$ cat config.mk
export PLATFORM = asap7
export DESIGN_NAME = base14_operand_entry
export DESIGN_NICKNAME = d
export VERILOG_FILES = /design/src/rtl/base14_pkg.sv /design/src/rtl/edge_pulse.sv /design/src/rtl/base14_operand_entry.sv
export SDC_FILE = /design/constraint.sdc
export NUM_CORES = 1
export LEC_CHECK = 0
export ABC_AREA = 1
export BUFFER_PORTS_ARGS = -buffer_cell BUFx4_ASAP7_75t_R
export CORE_ASPECT_RATIO = 1.1
export CORE_MARGIN = 0.75
export CORE_UTILIZATION = 55
export CORNER = TC
export DETAILED_ROUTE_END_ITERATION = 10
export PLACE_DENSITY_LB_ADDON = 0.15
export SKIP_LAST_GASP = 1
export SLEW_MARGIN = 0
export SYNTH_ARGS = -nofsm -noshare
export SYNTH_HDL_FRONTEND = slang
export SYNTH_SLANG_ARGS = --single-unit
$ cat constraint.sdc
# times in ps, capacitances in fF
create_clock -name CLOCK_50 -period 280 [get_ports CLOCK_50]
set_input_delay 14 -clock CLOCK_50 [delete_from_list [all_inputs] [get_ports CLOCK_50]]
set_output_delay 14 -clock CLOCK_50 [all_outputs]
set_load 5 [all_outputs]
$ cat src/rtl/base14_pkg.sv
// Shared constants, entry-state encoding and digit check for the base-14 operand datapath.
// The low two bits of each entry state double as the externally visible slot index.
package base14_pkg;

    localparam int RADIX   = 14;
    localparam int DIGIT_W = 4;

    // DONE shares low bits 2'b11 with GET_A1 so the slot reads 3 once an entry completes.
    typedef enum logic [2:0] {
        GET_B0 = 3'b000,
        GET_B1 = 3'b001,
        GET_A0 = 3'b010,
        GET_A1 = 3'b011,
        DONE   = 3'b111
    } entry_state_e;

    function automatic logic digit_ok(input logic [DIGIT_W-1:0] d);
        return {1'b0, d} < (DIGIT_W+1)'(RADIX);
    endfunction

    function automatic entry_state_e next_state(input entry_state_e s);
        case (s)
            GET_A1:  return GET_A0;
            GET_A0:  return GET_B1;
            GET_B1:  return GET_B0;
            GET_B0:  return DONE;
            default: return GET_A1;
        endcase
    endfunction

endpackage

$ cat src/rtl/edge_pulse.sv
// One-cycle rising-edge detector with synchronous active-low reset; pulse is registered,
// so it appears one clock after the input rise and a held input yields a single pulse.
module edge_pulse (
    input  logic clk,
    input  logic rst_n,
    input  logic in_i,
    output logic pulse_o
);

    logic in_q;
    logic pulse_q;

    always_ff @(posedge clk) begin
        if (!rst_n) begin
            in_q    <= 1'b0;
            pulse_q <= 1'b0;
        end else begin
            in_q    <= in_i;
            pulse_q <= in_i & ~in_q;
        end
    end

    assign pulse_o = pulse_q;

endmodule

$ cat src/rtl/base14_operand_entry.sv
// Collects A1,A0,B1,B0 base-14 digits one enter press at a time.
// Latency: outputs change 2 clocks after enter rises.
// Backpressure: none; optional ENTRY_TIMEOUT_EN discards an abandoned partial entry after TIMEOUT_CYCLES idle clocks.
module base14_operand_entry
    import base14_pkg::*;
#(
    parameter int unsigned TIMEOUT_CYCLES = 250000000
)
(
    input  logic               CLOCK_50,
    input  logic               resetn,
    input  logic [DIGIT_W-1:0] digit,
    input  logic               enter,
    output logic [DIGIT_W-1:0] A1,
    output logic [DIGIT_W-1:0] A0,
    output logic [DIGIT_W-1:0] B1,
    output logic [DIGIT_W-1:0] B0,
    output logic               operands_valid,
    output logic               entry_err,
    output logic [1:0]         slot
);

    entry_state_e       state_q;
    logic [DIGIT_W-1:0] a1_q, a0_q, b1_q, b0_q;
    logic               valid_q;
    logic               err_q;
    logic               press;
    logic               timeout;

    edge_pulse u_enter_edge (
        .clk     (CLOCK_50),
        .rst_n   (resetn),
        .in_i    (enter),
        .pulse_o (press)
    );

`ifdef ENTRY_TIMEOUT_EN
    localparam int CNT_W = $clog2(TIMEOUT_CYCLES + 1);

    logic [CNT_W-1:0] cnt_q, cnt_d;
    logic             counting;

    assign counting = (state_q == GET_A0) || (state_q == GET_B1) || (state_q == GET_B0);
    assign timeout  = counting && (cnt_q == CNT_W'(TIMEOUT_CYCLES));

    always_comb begin
        cnt_d = cnt_q;
        if (!counting || press) begin
            cnt_d = '0;
        end else if (!timeout) begin
            cnt_d = cnt_q + 1'b1;
        end
    end

    always_ff @(posedge CLOCK_50) begin
        if (!resetn) begin
            cnt_q <= '0;
        end else begin
            cnt_q <= cnt_d;
        end
    end
`else
    assign timeout = 1'b0;
`endif

    always_ff @(posedge CLOCK_50) begin
        if (!resetn) begin
            state_q <= GET_A1;
            a1_q    <= '0;
            a0_q    <= '0;
            b1_q    <= '0;
            b0_q    <= '0;
            valid_q <= 1'b0;
            err_q   <= 1'b0;
        end else if (press) begin
            if (state_q == DONE) begin
                // The press that leaves DONE only restarts entry; its digit is discarded.
                state_q <= GET_A1;
                a1_q    <= '0;
                a0_q    <= '0;
                b1_q    <= '0;
                b0_q    <= '0;
                valid_q <= 1'b0;
            end else if (digit_ok(digit)) begin
                case (state_q)
                    GET_A1:  a1_q <= digit;
                    GET_A0:  a0_q <= digit;
                    GET_B1:  b1_q <= digit;
                    default: b0_q <= digit;
                endcase
                state_q <= next_state(state_q);
                err_q   <= 1'b0;
                if (state_q == GET_B0) begin
                    valid_q <= 1'b1;
                end
            end else begin
                err_q <= 1'b1;
            end
        end else if (timeout) begin
            state_q <= GET_A1;
            a1_q    <= '0;
            a0_q    <= '0;
            b1_q    <= '0;
            b0_q    <= '0;
            err_q   <= 1'b0;
        end
    end

    assign A1             = a1_q;
    assign A0             = a0_q;
    assign B1             = b1_q;
    assign B0             = b0_q;
    assign operands_valid = valid_q;
    assign entry_err      = err_q;
    assign slot           = state_q[1:0];

endmodule

# == Yosys cells after proc, flatten, opt, wreduce, memory -nomap -nowiden ==
# Cells that the tools add are included.
# W data, S select, Z words.
# op_classes
order_cmp,1
n_eq_ne,5
mux,26
bitwise_logic,3
n_reduce_logical,14
# ops
operator,count
$mux W4,16
$reduce_and A3 Y1,5
$pmux W3 S4,1
$reduce_bool A2 Y1,5
$mux W3,3
$eq A3 B2 Y1 const B,2
$mux W1,6
$lt A4 B4 Y1 const B,1
$reduce_and A2 Y1,2
$eq A3 B1 Y1 const B,1
$eq A3 B3 Y1 const B,1
$logic_not A3 Y1,1
$reduce_or A3 Y1,1
$ne A2 B1 Y1 const B,1
$not A1 Y1,2
$and A1 B1 Y1,1
# totals
regBits,23
elab_cells,58

# == Depth between registers and ports, before layout ==
# Gate-level depths: netlist of the first run.
# depth
ltp_word,6
mapped_depth,7

# == Cells and area by module ==
# From an unflattened synthesis of the first run, not the netlist that was laid out.
# unflattened
cells_unflattened,151
area_unflattened_um2,18.998
# by_module_without_submodules
module,instances,cells_per_inst,area_per_inst_um2
base14_operand_entry,1,144,18.050
edge_pulse,1,7,0.948

# == Worst setup path after synthesis of the first run ==
# No wires, ideal clock.
# synth_path
kind,reg-to-reg
start,reg state_q[1]
end,"reg a0_q[2], in the netlist A0[2]"
arrival_time_ps,217.7
path_slack_ps,40.8
path_stages_with_launch,6
path_buffers,1
cell_sequence,DFFHQNx1 NOR3x2 OAI21x1 BUFx6f OAI21x1 AOI21x1
# synth_via
elab_chain_len,3
word_cells_on_any_way,7
# synth_rtl
element,line_no,text
from (decl),base14_operand_entry.sv:23,entry_state_e state_q;
from (signal assigned),base14_operand_entry.sv:91,state_q <= next_state(state_q);
$eq A3 B3 Y1 or $eq A3 B2 Y1 (tied branches),"base14_operand_entry.sv:76, base14_operand_entry.sv:85",
$reduce_bool A2 Y1 (no source line) or $mux W4 (tied branches),-,
$reduce_and A3 Y1 (no source line) or $mux W4 (tied branches),-,
to (signal assigned),base14_operand_entry.sv:87,GET_A0: a0_q <= digit;
to (decl),base14_operand_entry.sv:24,"logic [DIGIT_W-1:0] a1_q, a0_q, b1_q, b0_q;"
# Several ways; a longest one is shown, not always the timed one. The select of a mux whose other input is x is not followed.
# A chain may end at the register's enable or synchronous reset.

# == Worst setup path after layout of the first run ==
# layout_path
start,reg state_q[0]
end,"reg a1_q[2], in the netlist A1[2]"
# layout_via
elab_chain_len,3
word_cells_on_any_way,7
# layout_rtl
element,line_no,text
$eq A3 B3 Y1 or $eq A3 B2 Y1 (tied branches),"base14_operand_entry.sv:76, base14_operand_entry.sv:85",
$reduce_bool A2 Y1 (no source line) or $mux W4 (tied branches),-,
$reduce_and A3 Y1 (no source line) or $mux W4 (tied branches),-,
to (signal assigned),base14_operand_entry.sv:86,GET_A1: a1_q <= digit;
to (decl),base14_operand_entry.sv:24,
# Several ways; a longest one is shown, not always the timed one. The select of a mux whose other input is x is not followed.

==> summary.txt, run 1 <==
Run status
  – Outcome: completed

Clock tree
  – Clk sinks: 23
  – Bufs on Longest Clock Path: 2
  – Post-cts resize count: 0
  – Clock Latency Late Sink: between 40 and 50 ps
  – Clock transition at path regs: 38 ps
  – Max H-tree Level: 1
  – CTS tree: built
  – CTS Buf Count: 3
  – Root buffer cell: BUFx2

Routing
  – Antenna-violating nets left: 0
  – M2 WL: 99 um
  – M4 routed WL: 27 um
  – Pre-antenna DRT Iters: 2
  – M3 WL post-DR: 147 um
  – DR vias: roughly 1.2k
  – Vias per inst: 5.62
  – Mean routed wirelength per cell: 1.29 um
  – Routed WL: 287 um
  – # DRC: 0
  – Drt initial violations: 10

Logic synthesis
  – Yosys reg bits: 23
  – Most used DFF post-synth: DFFHQNx1
  – Syn nets: 155
  – Asr flop ratio synth: 0
  – Sequential-to-total area share from yosys stat: 0.356
  – Avg Cell Area, Syn: 0.127 sq um
  – Synth Cell Area: 18.8 sq um
  – Mapped Cells: 148
  – Synth warn: 1
  – Number of distinct library cells after synthesis: 20

Timing
  – Final Critical Period: 238 ps
  – Crit share post-route: 0.849
  – Final hold violations: 0
  – FMAX: 4210 MHz
  – Worst Max-Slew Pin Slew: about 110 ps
  – RSZ-0062 raised after global routing: no
  – Setup TNS: 0 ps
  – Slew margin rel.: 0.655
  – Worst setup margin: 42.2 ps
  – # setup viols final: 0
  – Final setup skew: 3.82 ps
  – Pins Over Slew Limit: 0

Layout
  – Antenna cell count: 0
  – Share of layout cells above drive strength 1: 0.298
  – Final core utilization: 0.692
  – Area Growth Syn to Fin: 21.5%
  – Nets: 186

Power and ir drop
  – Pwr/cell area: around 8000 mW/mm^2
  – LEAKAGE: 21.4 nW
  – Clock network power share: 0.235
  – Net Sw Frac: 0.299
  – Int Power: about 0.00013 W
  – Sequential share of power: 0.560
  – Power share of the combinational group: 0.204
  – Max IR drop VDD: 5.09 mV
  – Design Power: 0.000183 W
  – Net switching power figure: between 0.00005 and 0.00006 W

Place
  – GPL Wtd Cong: 0.482
  – Place WS: 44.3 ps
  – Port Buffers: 26
  – HPWL Detailed: approximately 240 um

Setup path
  – Startpoint types: flop
  – Worst setup path class: reg -> reg
  – Reg2Reg Setup Slack: 42 ps
  – Crit path max fanout: 10
  – CP arrival: 271 ps
  – Critical Path RT: ~310 ps
  – Crit end category: flop
  – R2R depth: 6

Floorplan
  – Core area: 33.0 sq um
  – Starting Density: 0.570
  – DIE AREA: 54.0 sq um
  – Chip width: approximately 7.1 um
  – Rows: 22
  – Die Y: 7.64 um
  – I/O pin total: 27

Flow run
  – Max-Cap Viols: 0

GRT
  – GRT Resource Usage Total: 0.0724
  – First-pass GRT wire length: about 500 um
  – Total gr overflow: 0
  – Largest net degree at the start of global routing: 19
  – Number of global-route vias before repair: 1211

Hold path
  – Hold path cells: 3
  – Min-Delay Path Class: in -> reg
[metrics by stage]
stage          cells  hold slack (ps)  instance area (sq um)
3_5_place_dp     214             40.2                   22.3
5_1_grt          222             2.54                   22.9
2_1_floorplan    148             16.6                   18.8
6_report         222             4.57                   22.9
3_3_place_gp     214             40.5                   22.3
4_1_cts          222             3.33                   22.9
[final timing paths]
check / start / end
worst max register to register: state_q[0] / A1[2]
worst min register to register: u_enter_edge.in_q / u_enter_edge.pulse_o
worst min-delay path: enter / u_enter_edge.in_q
worst max-delay path: state_q[0] / A1[2]
[placed cells by master, fill, tap and decap left out]
master / n
BUFx3: 4
AOI21x1: 19
NAND3x1: 7
AND2x2: 4
AO21x1: 2
OAI21x1: 18
OR3x1: 1
OA21x2: 4
AOI211x1: 2
NAND2x2: 1
BUFx2: 8
NOR2x1: 7
NOR3x2: 1
NOR2x2: 1
BUFx4: 26
AND3x1: 4
NAND2x1: 20
INVx2: 4
INVx1: 22
DFFHQNx1: 23
[cell type report]
| class | instances | area, sq um |
|---|---|---|
| multi-input cells | 91 | 10.1 |
| fillers | 182 | 10.2 |
| clock buffers | 4 | 0.292 |
| inverters | 26 | 1.20 |
| repair buffers | 34 | 3.30 |
| flip-flops and latches | 23 | 6.71 |
| well taps | 44 | 1.28 |
[metal layers]
layer,track usage,share of wire,vias to the layer above
M1,-,-,528
M2,0.146,0.34,647
M3,0.151,0.51,53
M4,0.0241,0.094,19
M5,0.0287,0.045,0
M6,0,0,0
M7,0,0,-
[kinds of logic (layout without fill, tap and decap cells)]
| kind of cell | after synthesis | after routing | synth area share |
|---|---|---|---|
| AO/OA/AOI/OAI | 45 | 45 | 0.279 |
| buffers and inverters | 34 | 64 | 0.107 |
| flip-flops | 23 | 23 | 0.356 |
| AND/OR/NAND/NOR | 46 | 46 | 0.258 |
[power groups by stage]
stage	logic, W	clock network, W	registers, W
final	0.0000373	0.0000430	0.000102
after CTS	0.0000376	0.0000440	0.000102
after floorplan	0.0000296	0	0.000106
after global routing	0.0000391	0.0000460	0.000102
after global placement	0.0000363	0	0.000107
after detailed placement	0.0000366	0	0.000107
[repair_timing]
action,4_1_cts,5_1_grt
setup buffers,0,0
hold buffers,4,0
endpoints found under the hold margin,5,0
[synthesized netlist by cell type (2+ instances only)]
library cell	instances	share of area
BUFx6f	3	0.023
AOI21x1	19	0.12
NAND2x1	20	0.093
OAI21x1	18	0.11
INVx2	4	0.012
AOI211x1	2	0.019
DFFHQNx1	23	0.36
NAND3x1	7	0.060
AND3x1	4	0.019
BUFx2	4	0.015
NOR2x1	7	0.033
AO21x1	2	0.0093
INVx1	22	0.051
OA21x2	4	0.022
AND2x2	4	0.019
[registers in the layout (all words and copies together) (netlist names)]
signal                flops
u_enter_edge.pulse_o      1
u_enter_edge.in_q         1
operands_valid            1
A0                        4
A1                        4
B1                        4
B0                        4
entry_err                 1
state_q                   3
[worst max-delay path: stages (launching register included)]
cell and delay [ps]:
DFFHQNx1 87, BUFx3 34, NOR3x2 17, OAI21x1 20, BUFx3 34, OAI21x1 15
AOI21x1 13
Power figures use the tool's default switching activity.
==> run 2, diff against run 1 <==
--- a/config.mk
+++ b/config.mk
@@ -9,7 +9,7 @@
 export BUFFER_PORTS_ARGS = -buffer_cell BUFx4_ASAP7_75t_R
 export CORE_ASPECT_RATIO = 1.1
 export CORE_MARGIN = 0.75
-export CORE_UTILIZATION = 55
+export CORE_UTILIZATION = 50
 export CORNER = TC
 export DETAILED_ROUTE_END_ITERATION = 10
 export PLACE_DENSITY_LB_ADDON = 0.15
==> constraint.sdc (replaced) <==
# times in ps, capacitances in fF
create_clock -name CLOCK_50 -period 215 [get_ports CLOCK_50]
set_input_delay 10.75 -clock CLOCK_50 [delete_from_list [all_inputs] [get_ports CLOCK_50]]
set_output_delay 10.75 -clock CLOCK_50 [all_outputs]
set_load 5 [all_outputs]
==> run 2 against run 1 <==
Net effect: combinational power grew 49%; sequential cell count did not move; power rose by 34%; critical path type unchanged; highest routed layer unchanged; via count increased by 4.0%; cell area up 6.7%; largest power group unchanged; critical endpoint is now A0[3]; sequential share of layout area shrank 1.7 points; fmax grew 11%; hold slack got worse by 1.6 ps.
==> summary.txt, run 2 (synthesis gave the netlist of run 1 again) <==
Timing
  – # setup viols final: 0
  – Slew margin rel.: 0.647
  – Pins Over Slew Limit: 0
  – Final Critical Period: 213 ps
  – FMAX: 4690 MHz
  – Final setup skew: roughly 4.2 ps
  – Final hold violations: 0
  – Worst setup margin: 1.55 ps
  – Worst Max-Slew Pin Slew: 113 ps
  – Crit share post-route: 0.993
  – RSZ-0062 raised after global routing: yes

Floorplan
  – Core area: 36.2 sq um
  – I/O pin total: 27
  – Chip width: 7.35 um
  – DIE AREA: roughly 58 sq um
  – Starting Density: 0.520
  – Die Y: ~8 um
  – Rows: 23

GRT
  – Largest net degree at the start of global routing: 19
  – Global route hottest layer: M3
  – First-pass GRT wire length: 552 um
  – GRT M3 Usage: 0.172
  – GRT Resource Usage Total: 0.0777
  – M4 Track Usage GR: 0.0180
  – GR Util M2: 0.154
  – Total gr overflow: 0
  – Number of global-route vias before repair: around 1.4k

Layout
  – Nets: about 200
  – Most frequent cells in the layout: BUFx4 (26), INVx1 (22), DFFHQNx1 (21)
  – Fill count: 216
  – Share of layout cells above drive strength 1: 0.358
  – Area Growth Syn to Fin: 29.7%
  – Antenna cell count: 0
  – Most common cell after layout, fill and taps aside: BUFx4

Flow run
  – Max-Cap Viols: 0

Clock tree
  – Root buffer cell: BUFx2
  – Clk sinks: 23
  – Max H-tree Level: 1
  – Clock Latency Late Sink: 49 ps
  – CTS Buf Count: 3
  – Clock transition at path regs: 38 ps
  – Bufs on Longest Clock Path: 2
  – CTS tree: built

Power and ir drop
  – Max IR drop VDD: 7.65 mV
  – Design Power: 0.000245 W
  – LEAKAGE: 24.6 nW
  – Pwr/cell area: around 10000 mW/mm^2

Routing
  – # DRC: 0
  – Mean routed wirelength per cell: 1.33 um
  – Drt initial violations: 11
  – Antenna-violating nets left: 0
  – Pre-antenna DRT Iters: 2
  – Routed WL: 314 um
  – Vias per inst: 5.50
  – DR vias: 1297

Hold path
  – Hold path cells: 3
  – Min-Delay Path Class: in -> reg

Place
  – Place WS: -0.800 ps
  – Port Buffers: 26
  – GPL Wtd Cong: 0.473
  – HPWL Detailed: 253 um

Run status
  – Outcome: completed

Setup path
  – Reg2Reg Setup Slack: about 1.6 ps
  – R2R depth: 6
  – Crit end category: flop
  – Critical Path RT: 249 ps
  – Worst setup path class: reg -> reg
  – Crit path max fanout: 6
  – CP arrival: 248 ps
  – Startpoint types: flop
[run 2: cell types whose count changed in the layout (fill, tap and decap cells not counted)]
cell	delta
BUFx6f	+6
BUFx3	+5
DFFHQNx1	-2
DFFHQNx2	+2
BUFx2	+1
NOR2x1	-1
NOR2x2	+1
[run 2: final cells by class]
type                    instances  area, sq um  share of cell area
clock buffers                   4        0.292              0.0119
inverters                      26         1.20              0.0490
multi-input cells              91         10.2               0.416
flip-flops and latches         23         6.74               0.276
well taps                      46         1.34              0.0550
repair buffers                 46         4.68               0.192
[run 2: where the power goes]
| group | internal [W] | switching [W] | total, W |
|---|---|---|---|
| Combinational | 0.0000219 | 0.0000336 | 0.0000556 |
| Sequential | 0.000130 | 0.00000183 | 0.000132 |
| Clock | 0.0000191 | 0.0000381 | 0.0000572 |
| Total | 0.000171 | 0.0000736 | 0.000245 |
[run 2: layer usage]
layer / wire, um / part of all wire
M6: 0 / 0
M5: 15 / 0.048
M3: 163 / 0.52
M2: 118 / 0.38
M7: 0 / 0
M4: 17 / 0.054
[run 2: worst paths after layout]
check | from | endpoint
worst max-delay path | state_q[1] | A0[3]
worst min-delay path | resetn | entry_err
worst max register to register | state_q[1] | A0[3]
worst min register to register | B0[2] | B0[2]
[run 2: worst max-delay path, stage by stage, from the launching register on]
cell and delay, ps:
DFFHQNx2 82, NOR2x2 24, NAND2x2 19, AOI21x1 24, BUFx6f 25, NAND3x1 11, AOI21x1 13
[run 2: stage by stage]
stage	hold WS [ps]	setup TNS, ps	instances	cell area (sq um)	utilization
after floorplan	13.3	-98.1	148	18.8	-
after global placement	30.6	-4.27	224	23.3	0.643
after detailed placement	30.4	-1.19	224	23.3	0.643
after CTS	1.06	0	235	24.2	0.668
after global routing	0.831	-29.2	236	24.4	0.674
final	2.95	0	236	24.4	0.674
[run 2: repair_timing]
item / in CTS / in global routing
resized for setup: 1 / 2
setup endpoints to repair: 14 / 12
hold endpoints to repair: 5 / 0
setup buffers: 2 / 1
pin swaps: 2 / 6
hold buffers: 5 / 0
==> run 3, diff against run 2 <==
--- a/config.mk
+++ b/config.mk
@@ -5,11 +5,11 @@
 export SDC_FILE = /design/constraint.sdc
 export NUM_CORES = 1
 export LEC_CHECK = 0
-export ABC_AREA = 1
+export ABC_AREA = 0
 export BUFFER_PORTS_ARGS = -buffer_cell BUFx4_ASAP7_75t_R
 export CORE_ASPECT_RATIO = 1.1
 export CORE_MARGIN = 0.75
-export CORE_UTILIZATION = 50
+export CORE_UTILIZATION = 48
 export CORNER = TC
 export DETAILED_ROUTE_END_ITERATION = 10
 export PLACE_DENSITY_LB_ADDON = 0.15
==> run 3 against run 2 <==
Net effect: the run now ends with setup timing unresolved; non-clock buffer count fell by 1; core utilization rose by 1.1 points; power fell by 0.13%; area after synthesis shrank 17%; wire length is 12% lower; cell area decreased by 14%; fmax fell by 2.7%; first-iteration DRC count grew to 2.5 times the previous value; sequential cell count unchanged; largest power group unchanged; highest routed layer unchanged.
==> summary.txt, run 3 <==
Clock tree
  – Clock transition at path regs: 40 ps
  – CTS Buf Count: 3
  – Bufs on Longest Clock Path: 2
  – Clk sinks: 23
  – Root buffer cell: BUFx2
  – Clock Latency Late Sink: 49 ps
  – Max H-tree Level: 1
  – CTS tree: built

Timing
  – # setup viols final: 9
  – Final Critical Period: about 220 ps
  – Final setup skew: around 3.8 ps
  – Crit share post-route: 1.02
  – Worst setup margin: -4.30 ps
  – FMAX: 4560 MHz
  – Pins Over Slew Limit: 0
  – RSZ-0062 raised after global routing: yes
  – Final hold violations: 0
  – Slew margin rel.: 0.848
  – Worst Max-Slew Pin Slew: 48.5 ps

Routing
  – # DRC: 0
  – Drt initial violations: 28
  – Mean routed wirelength per cell: 1.34 um
  – Antenna-violating nets left: 0
  – Vias per inst: 5.61
  – DR vias: 1155
  – Routed WL: 276 um
  – Pre-antenna DRT Iters: 3

Place
  – Place WS: -0.593 ps
  – GPL Wtd Cong: 0.492
  – HPWL Detailed: roughly 220 um
  – Port Buffers: 26
  – Cell count after placement: 194
  – Placed instance area: roughly 20 sq um

Hold path
  – Hold_sp: digit[2]
  – Min-Delay Path Class: in -> reg

Floorplan
  – Die Y: 7.48 um
  – DIE AREA: ~52 sq um
  – I/O pin total: 27
  – Rows: 21
  – Starting Density: 0.509
  – Chip width: 6.93 um
  – Core area: about 30 sq um

Layout
  – Most common cell after layout, fill and taps aside: BUFx4
  – Post-route insts no fill: 206
  – Share of layout cells above drive strength 1: 0.470
  – Antenna cell count: 0
  – Final Instance Area: 21.0 sq um
  – Most frequent cells in the layout: BUFx4 (25), DFFHQNx1 (23), INVx1 (22)
  – Final core utilization: 0.685
  – Nets: 172
  – Area Growth Syn to Fin: 34.5%

Logic synthesis
  – Top post-synthesis cells by area: DFFHQNx1 (43%), AND3x1 (9.0%), INVx1 (6.7%)
  – Number of distinct library cells after synthesis: 23
  – Sequential-to-total area share from yosys stat: 0.430
  – Mapped Cells: 124
  – Synth warn: 1
  – Top cells by count, synth: INVx1 (24), DFFHQNx1 (23), AND3x1 (16)
  – Synth Cell Area: 15.6 sq um
  – Most used DFF post-synth: DFFHQNx1
  – Leading area contributor after synthesis: DFFHQNx1
  – Asr flop ratio synth: 0
  – Syn nets: 131
  – Top-area cell type share of the netlist area: 0.430
  – Yosys reg bits: 23
  – Avg Cell Area, Syn: approximately 0.13 sq um
  – Most common cell in the netlist: INVx1

Setup path
  – Crit path max fanout: 5
  – Startpoint types: flop
  – Slowest-stage cell, CP: DFFHQNx1
  – Max stage delay on crit path: 67 ps
  – CP Buf/Inv Count: 1
  – Worst setup path class: reg -> reg
  – Worst path cell trace: OR4x1 -> BUFx6f -> AO22x2 -> AND3x1 -> AO21x2
  – Critical Path RT: roughly 270 ps
  – R2R Path Start: u_enter_edge.pulse_o
  – Worst Setup SP: u_enter_edge.pulse_o
  – Crit end category: flop
  – CP arrival: between 200 and 300 ps
  – Kind of cell adding the most delay to the critical path: simple AND/OR/NAND/NOR gates

Run status
  – Failing checks: setup timing
  – Outcome: complete, but fails checks

Power and ir drop
  – Pwr/cell area: roughly 12000 mW/mm^2
  – LEAKAGE: 23.1 nW
  – Max IR drop VDD: 6.82 mV
  – Design Power: 0.000244 W

GRT
  – Largest net degree at the start of global routing: 27
  – Number of global-route vias before repair: between 1k and 1.5k
  – First-pass GRT wire length: 490 um
  – Total gr overflow: 0
  – GRT Resource Usage Total: 0.0716

Flow run
  – Max-Cap Viols: 0
-- run 3: cell types whose count changed in the layout (fill, tap and decap cells not counted), moves of 3 or more --
| cell | delta |
|---|---|
| NAND2x1 | -18 |
| OAI21x1 | -17 |
| AOI21x1 | -15 |
| AND3x1 | +11 |
| AND4x1 | +10 |
| AO21x2 | +9 |
| NAND3x1 | -7 |
| NOR2x1 | -6 |
| BUFx6f | -4 |
| AO21x1 | +3 |
| INVx2 | -3 |
| OR4x1 | +3 |
-- run 3: stage by stage --
step / hold WS, ps / TNS [ps]
floorplan: 13.3 / -121
global placement: 39.3 / -2.55
detailed placement: 39.5 / -0.650
CTS: 0.286 / -0.168
global route: 0.818 / -67.9
finish: 3.08 / -20.0
-- run 3: cells by family after synthesis --
| family | after synthesis | share of synthesized area |
|---|---|---|
| simple gates | 38 | 0.229 |
| buf+inv | 33 | 0.126 |
| compound gates | 29 | 0.204 |
| flops | 23 | 0.430 |
| xor+xnor | 1 | 0.0103 |
-- run 3: worst register-to-register path, stage delays in order (launching register included) --
cell and delay (ps):
DFFHQNx1 67, OR4x1 53, BUFx6f 26, AO22x2 32
AND3x1 18, AO21x2 24
-- run 3: metal layers --
metal | part of all wire | GRT usage | wire [um]
M4 | 0.058 | 0.0255 | 16
M3 | 0.49 | 0.148 | 136
M7 | 0 | 0 | 0
M6 | 0 | 0 | 0
M5 | 0.029 | 0.0287 | 8
M2 | 0.41 | 0.146 | 114
-- run 3: final timing paths --
path,to,slack [ps],depth (start not counted)
min reg2reg,u_enter_edge.pulse_o,48,1
min,A0[2],3,3
max reg2reg,B0[0],-4,5
max,B0[0],-4,5
-- run 3: final cells by class --
type	instances	area, sq um
fill	171	9.65
multi-input combinational	68	7.12
tap	42	1.22
inverter	24	1.09
sequential	23	6.71
timing repair buffer	45	4.40
clock buffer	4	0.423
-- run 3: where the power goes --
group	internal [W]	leakage [nW]	total [W]	switching, W
clock network	0.0000339	0.512	0.0000729	0.0000389
logic	0.0000198	17.5	0.0000404	0.0000206
registers	0.000130	5.06	0.000131	0.00000162
-- run 3: what timing repair did --
item	4_1_cts	5_1_grt
endpoints found under the setup margin	14	16
setup buffers	2	1
pin swaps	3	15
endpoints found under the hold margin	4	1
hold buffers	4	1
gates resized for setup	3	5
